$ cat config.mk
export PLATFORM = asap7
export DESIGN_NAME = fetch_unit
export DESIGN_NICKNAME = d
export VERILOG_FILES = /design/src/rtl/fetch_unit.sv
export SDC_FILE = /design/constraint.sdc
export NUM_CORES = 1
export LEC_CHECK = 0
export BUFFER_PORTS_ARGS = -buffer_cell BUFx3_ASAP7_75t_R
export CAP_MARGIN = 20
export CORE_MARGIN = 1.5
export CORE_UTILIZATION = 43
export CORNER = BC
export DETAILED_ROUTE_END_ITERATION = 10
export PLACE_DENSITY = 0.63
export SYNTH_ARGS = -nofsm -noshare
export SYNTH_HDL_FRONTEND = slang
export SYNTH_SLANG_ARGS = --single-unit
export TNS_END_PERCENT = 30
$ cat constraint.sdc
# times in ps, capacitances in fF
create_clock -name clk -period 190 [get_ports clk]
set_input_delay 19 -clock clk [delete_from_list [all_inputs] [get_ports clk]]
set_output_delay 19 -clock clk [all_outputs]
set_load 5 [all_outputs]
$ cat src/rtl/fetch_unit.sv
// Instruction fetch front end: issues word fetches, pairs in-order responses with
// their PCs, buffers them and hands {inst, pc} to decode. Redirects flush and drop stale data.
module fetch_unit #(
  parameter int unsigned DEPTH    = 2,
  parameter logic [31:0] RESET_PC = 32'h0000_0000
) (
  input  logic        clk,
  input  logic        reset,
  output logic        imem_req_valid,
  input  logic        imem_req_ready,
  output logic [31:0] imem_req_addr,
  input  logic        imem_resp_valid,
  input  logic [31:0] imem_resp_data,
  input  logic        redirect_valid,
  input  logic [31:0] redirect_pc,
  output logic        inst_valid,
  input  logic        inst_ready,
  output logic [31:0] inst,
  output logic [31:0] inst_pc
);

  localparam int unsigned PW = $clog2(DEPTH);
  localparam int unsigned CW = PW + 1;

  logic [31:0]   r_fetch_pc;
  logic [31:0]   r_fifo_pc   [DEPTH];
  logic [31:0]   r_fifo_word [DEPTH];
  logic [PW-1:0] r_rd_ptr;
  logic [PW-1:0] r_wr_ptr;
  logic [CW-1:0] r_count;
  logic [CW-1:0] r_inflight;
  logic [CW-1:0] r_drop;
  logic [31:0]   r_tag_pc    [DEPTH];
  logic [PW-1:0] r_tag_rd;
  logic [PW-1:0] r_tag_wr;

  logic          w_pop;
  logic [CW:0]   w_occupancy;
  logic          w_req_fire;
  logic          w_resp;
  logic          w_push;
  logic          w_unused;

  // Low redirect bits are architecturally ignored.
  assign w_unused = ^redirect_pc[1:0];

  assign inst_valid     = !reset && (r_count != '0) && !redirect_valid;
  assign w_pop          = inst_valid && inst_ready;
  // Credits count this cycle's pop so a full buffer streams at one word per cycle.
  assign w_occupancy    = {1'b0, r_inflight} + {1'b0, r_count} - (CW+1)'(w_pop);
  assign imem_req_valid = !reset && !redirect_valid && (w_occupancy < (CW+1)'(DEPTH));
  assign imem_req_addr  = r_fetch_pc;
  assign w_req_fire     = imem_req_valid && imem_req_ready;
  assign w_resp         = imem_resp_valid && (r_inflight != '0);
  assign w_push         = w_resp && (r_drop == '0) && !redirect_valid;

  assign inst    = r_fifo_word[r_rd_ptr];
  assign inst_pc = r_fifo_pc[r_rd_ptr];

  // Control state: PC, pointers, counters.
  always_ff @(posedge clk) begin
    if (reset) begin
      r_fetch_pc <= RESET_PC;
      r_rd_ptr   <= '0;
      r_wr_ptr   <= '0;
      r_count    <= '0;
      r_inflight <= '0;
      r_drop     <= '0;
      r_tag_rd   <= '0;
      r_tag_wr   <= '0;
    end else begin
      r_inflight <= r_inflight + CW'(w_req_fire) - CW'(w_resp);
      if (w_req_fire) r_tag_wr <= r_tag_wr + PW'(1);
      if (w_resp)     r_tag_rd <= r_tag_rd + PW'(1);
      if (redirect_valid) begin
        r_fetch_pc <= {redirect_pc[31:2], 2'b00};
        r_rd_ptr   <= '0;
        r_wr_ptr   <= '0;
        r_count    <= '0;
        r_drop     <= r_inflight - CW'(w_resp);
      end else begin
        if (w_req_fire) r_fetch_pc <= r_fetch_pc + 32'd4;
        if (w_push)     r_wr_ptr   <= r_wr_ptr + PW'(1);
        if (w_pop)      r_rd_ptr   <= r_rd_ptr + PW'(1);
        r_count <= r_count + CW'(w_push) - CW'(w_pop);
        if (w_resp && (r_drop != '0)) r_drop <= r_drop - CW'(1);
      end
    end
  end

  // Storage arrays need no reset; validity is tracked by the counters above.
  always_ff @(posedge clk) begin
    if (w_req_fire) r_tag_pc[r_tag_wr] <= r_fetch_pc;
    if (w_push) begin
      r_fifo_pc[r_wr_ptr]   <= r_tag_pc[r_tag_rd];
      r_fifo_word[r_wr_ptr] <= imem_resp_data;
    end
  end

endmodule

# Word level (Yosys, flattened, before mapping)
# Memory sizes are Yosys's and may differ from the RTL's. A register that Yosys moved wholly into a read port is not among the register bits.
# Cells that the tools add are included.
dict set report classes {
  add_sub_neg 13
  magnitude_cmp 1
  muxes 14
  n_reduce_logical 19
}
# operator count
set op_table {}
lappend op_table {{$mux W32} 2}
lappend op_table {{$add A32 B3 Y32 const B} 1}
lappend op_table {{$logic_and A1 B1 Y1} 10}
lappend op_table {{$mux W1} 10}
lappend op_table {{$reduce_bool A2 Y1} 5}
lappend op_table {{$sub A2 B1 Y2} 3}
lappend op_table {{$add A1 B1 Y1 const B} 4}
lappend op_table {{$add A2 B1 Y2} 2}
lappend op_table {{$mux W2} 2}
lappend op_table {{$add A2 B2 Y3} 1}
lappend op_table {{$lt A3 B2 Y1 const B} 1}
lappend op_table {{$sub A3 B1 Y3} 1}
lappend op_table {{$logic_not A1 Y1} 2}
lappend op_table {{$logic_not A2 Y1} 1}
lappend op_table {{$reduce_or A2 Y1} 1}
lappend op_table {{$sub A2 B1 Y2 const B} 1}
dict set report totals {
  reg_bits 42
  mem_bits_rw 192
  inputBits 70
  wordCells 59
  mem_count 3
}
# name depth word_bits read_ports rd_clocked_by_memory_dff wr line
set mem_list {}
lappend mem_list {r_fifo_pc 2 32 1 1 1 26} ;# logic [31:0] r_fifo_pc [DEPTH];
lappend mem_list {r_fifo_word 2 32 1 1 1 27} ;# logic [31:0] r_fifo_word [DEPTH];
lappend mem_list {r_tag_pc 2 32 1 1 1 33} ;# logic [31:0] r_tag_pc [DEPTH];

# Longest topological paths before layout
dict set report logic_depth {
  ltp_word 10
  mapped_depth 9
  mapped_depth_nobuf 5
}

# Worst setup path before layout
# No wires, ideal clock.
dict set report synth_timing {
  path_type {register to register}
  start {reg r_fetch_pc[5] (netlist: imem_req_addr[5])}
  end {reg r_fetch_pc[16] (netlist: imem_req_addr[16])}
  t_arrival_ps 204.7
  required_ps 174.7
  path_slack_ps -29.9
  stages_incl_launch_ff 7
  synth_period_minus_slack_ps 219.9
  cell_sequence {DFFHQNx1 -> OR5x1 -> BUFx6f -> OR5x1 -> NOR2x1 -> AND5x1 -> AO221x2}
}
dict set report synth_between {
  elab_chain_len 3
}
# element line
set synth_lines {}
lappend synth_lines {{start, declared} 25} ;# logic [31:0] r_fetch_pc;
lappend synth_lines {{start signal, assigned} 76} ;# r_fetch_pc <= {redirect_pc[31:2], 2'b00};
lappend synth_lines {{start signal, assigned} 82} ;# if (w_req_fire) r_fetch_pc <= r_fetch_pc + 32'd4;
lappend synth_lines {{$add A32 B3 Y32} 82}
lappend synth_lines {{$mux W32} 82}
lappend synth_lines {{$mux W32} 75} ;# if (redirect_valid) begin
# No other way between the ends. The select of a mux whose other input is x is not followed.
# A chain may end at the register's enable or synchronous reset.

==> metrics <==
transition time of the tightest slew-check pin 68.75 ps; FF+latch count, synth 226; GP Congestion between 0.5 and 0.6; Skew-Pair Late Insertion Delay 73 ps; depth of the CTS H-tree 1; GR Util M3 17.98%; gr usage total slightly below 9%; Area growth, synth to finish 37.48%; clk sinks 226; Wirelength per Cell 1.983 um; global route hottest layer M2; M4 WL post-DR approximately 360 um; number of global-route vias before repair 11270; most frequent cells after synthesis DFFHQNx1, OA21x2, INVx1, NAND2x1, AO21x1; Period Utilization, post-route 126.2%; reg-to-reg slack, setup -20 ps; final count of pins violating max slew 0; # rows 69; Slew headroom 78.52%; leak pwr between 0.15 and 0.2 uW; Layout fillers 1781; setup repair after global routing missed its margin yes; worst-path fanout max 6; maximum vdd drop about 0.0072 V; clock skew 5.141 ps; DR pass1 iterations 4; CTS Buf Count 27; crit path DAT 221 ps; Critical Path Sink inst[12]; final setup TNS -4315 ps; Post-synth ARST share 0%; antenna fix cells 0; R2R depth 7; Area contributors post-synth DFFHQNx1, OA21x2, NAND2x1; most frequent cell after synthesis DFFHQNx1; Min-Delay Path Depth 5; remaining antenna violation count after routing 0; max frequency 4170 MHz; share of the synthesized area in the top cell type 42.58%; M2 usage roughly a fifth; r2r startpoint r_inflight[0]$_SDFF_PP0_; hpwl dp between 2000 and 2500 um; dpl cells between 1500 and 2000; 1st-iter DRT viols between 150 and 200; CTS tree built; final wirelength 3747 um; IO Count 168; Cell Area, Synth 154.8 um^2; CTS Buffer Depth 3; Reg clk slew, reported paths 12 ps; largest net degree at the start of global routing 33; M2 wire length about 1500 um; Congestion Overflow GR 0; Crit Reg-Reg Endpoint r_fifo_word[1][5]$_DFFE_PP_; Worst setup SP type register; share of cells above drive strength 1 a little over 50%; fin crit period between 200 and 250 ps; DR vias between 10000 and 15000; sequential element share of the synthesized area between 40% and 50%; total die area 482.7 um^2; Port Buffer Count 161; final setup vio count 222; area leader, netlist DFFHQNx1; Netlist cell types 35; status complete, but fails checks; power per cell area about 31000 nW/um^2; critical path class register to output port; maxcap violations 0; Mapped Avg Cell Area 0.1240 um^2; final cell count without fillers 1890; core area 353.1 um^2; wire length on M3 1785 um; starting density of the core 43.83%; post-synthesis instance total 1248; Setup WS post-layout -49.80 ps; Die Span X roughly 22 um; root buffer cell BUFx4; Vias/cell ~6.5; nets@finish 1804; Syn. warnings 1; first-pass GRT wire length 5683 um; GR Layer Usage M4 around 2.4%; power after layout approximately 6700 uW; Post-synth top flop DFFHQNx1; chip height 21.97 um; hold crit path type primary input to register; DRC 0; failing checks setup timing; Hold Vio Cnt, Final 0; WP data required 171 ps; crit end category output port
registers in the layout (all words and copies together) (netlist names), named ones only:
register / cells
imem_req_addr: 30
r_count: 2
r_drop: 2
r_fifo_pc: 60
r_fifo_word: 64
r_inflight: 2
r_rd_ptr: 1
r_tag_pc: 60
r_tag_rd: 1
r_tag_wr: 1
r_wr_ptr: 1
worst max-delay path, stage by stage, from the launching register on:
cell      delay, ps
DFFHQNx3         56
BUFx12f          18
BUFx4f           23
NAND2x1           8
OA21x2           17
BUFx4f           15
repair_timing:
| item | 4_1_cts | 5_1_grt |
|---|---|---|
| resized for setup | 95 | 77 |
| setup buffers | 7 | 12 |
| hold buffers | 249 | 1 |
| hold endpoints to repair | 104 | 1 |
| pin swaps | 17 | 23 |
| setup endpoints to repair | 221 | 271 |
| gates cloned | 7 | 8 |
cell families after synthesis:
family / Yosys count / share of synthesized area [%]
simple gates: 390 / 22.61
compound gates: 372 / 24.64
buf+inv: 252 / 9.411
flops: 226 / 42.58
xor+xnor: 7 / 0.7254
other cells: 1 / 0.02826
cell type report:
| class | count | area, um^2 | share of cell area, % |
|---|---|---|---|
| tie cells | 4 | 0.1750 | 0.08223 |
| inverters | 147 | 6.678 | 3.138 |
| well taps | 138 | 4.024 | 1.891 |
| flip-flops and latches | 226 | 65.96 | 31.00 |
| clock buffers | 47 | 7.232 | 3.399 |
| repair buffers | 558 | 52.20 | 24.53 |
| multi-input cells | 770 | 76.52 | 35.96 |
cells in the final DEF (no fill, tap or decap), types with 3 or more instances in the layout:
cell type / Yosys / final
OA211x2: 15 / 15
BUFx6f: 4 / 84
DFFHQNx1: 226 / 223
OR4x1: 12 / 12
BUFx2: 90 / 259
AO22x1: 7 / 3
NAND2x1: 141 / 117
BUFx12: 0 / 4
BUFx8: 0 / 24
AOI211x1: 4 / 4
OR2x2: 8 / 7
OR5x1: 5 / 5
OR3x1: 18 / 18
OA21x2: 149 / 149
AO21x1: 136 / 136
TIELOx1: 1 / 4
INVx2: 0 / 13
AOI22x1: 3 / 3
BUFx3: 10 / 203
AO22x2: 0 / 4
AND5x1: 7 / 6
OAI21x1: 4 / 4
AO32x1: 3 / 3
AND4x1: 4 / 4
AND2x2: 70 / 68
XNOR2x2: 6 / 6
AOI21x1: 38 / 38
AO221x1: 11 / 11
AND3x1: 38 / 37
INVx1: 147 / 132
NOR2x2: 1 / 4
NAND2x2: 0 / 24
BUFx4f: 1 / 17
BUFx4: 0 / 3
NOR2x1: 82 / 79
BUFx12f: 0 / 9
metrics by stage:
stage / setup WS, ps / utilization, % / hold slack (ps) / instance area [um^2]
global route: -59.01 / 60.26 / 0.6384 / 212.8
finish: -49.80 / 60.26 / 5.561 / 212.8
CTS: -52.15 / 59.00 / 0.4739 / 208.3
floorplan: -23.73 / - / 21.34 / 157.7
detailed placement: -22.72 / 50.49 / 33.23 / 178.3
global placement: -21.66 / 50.49 / 33.61 / 178.3
where the power goes:
part	internal (uW)	total, uW	switching (uW)
Clock	954	1600	645
Combinational	1310	2350	1040
Sequential	2450	2710	263
Total	4720	6660	1950
worst min-delay path by stage:
stage	from	to	slack [ps]
after floorplan	redirect_pc[21]	imem_req_addr[21]$_SDFFE_PP0P_	21
after detailed placement	redirect_pc[2]	imem_req_addr[2]$_SDFFE_PP0P_	33
after global routing	redirect_pc[10]	imem_req_addr[10]$_SDFFE_PP0P_	0.6
final	redirect_pc[5]	imem_req_addr[5]$_SDFFE_PP0P_	6
after global placement	redirect_pc[2]	imem_req_addr[2]$_SDFFE_PP0P_	34
after CTS	imem_req_ready	imem_req_addr[27]$_SDFFE_PP0P_	0.5
metal layers:
metal / vias up / share of wire [%]
M1: 5039 / -
M2: 6579 / 40
M3: 613 / 48
M4: 115 / 9.7
M5: 0 / 2.3
M6: 0 / 0
M7: - / 0
Note: power is estimated with default switching activity, not from simulation.
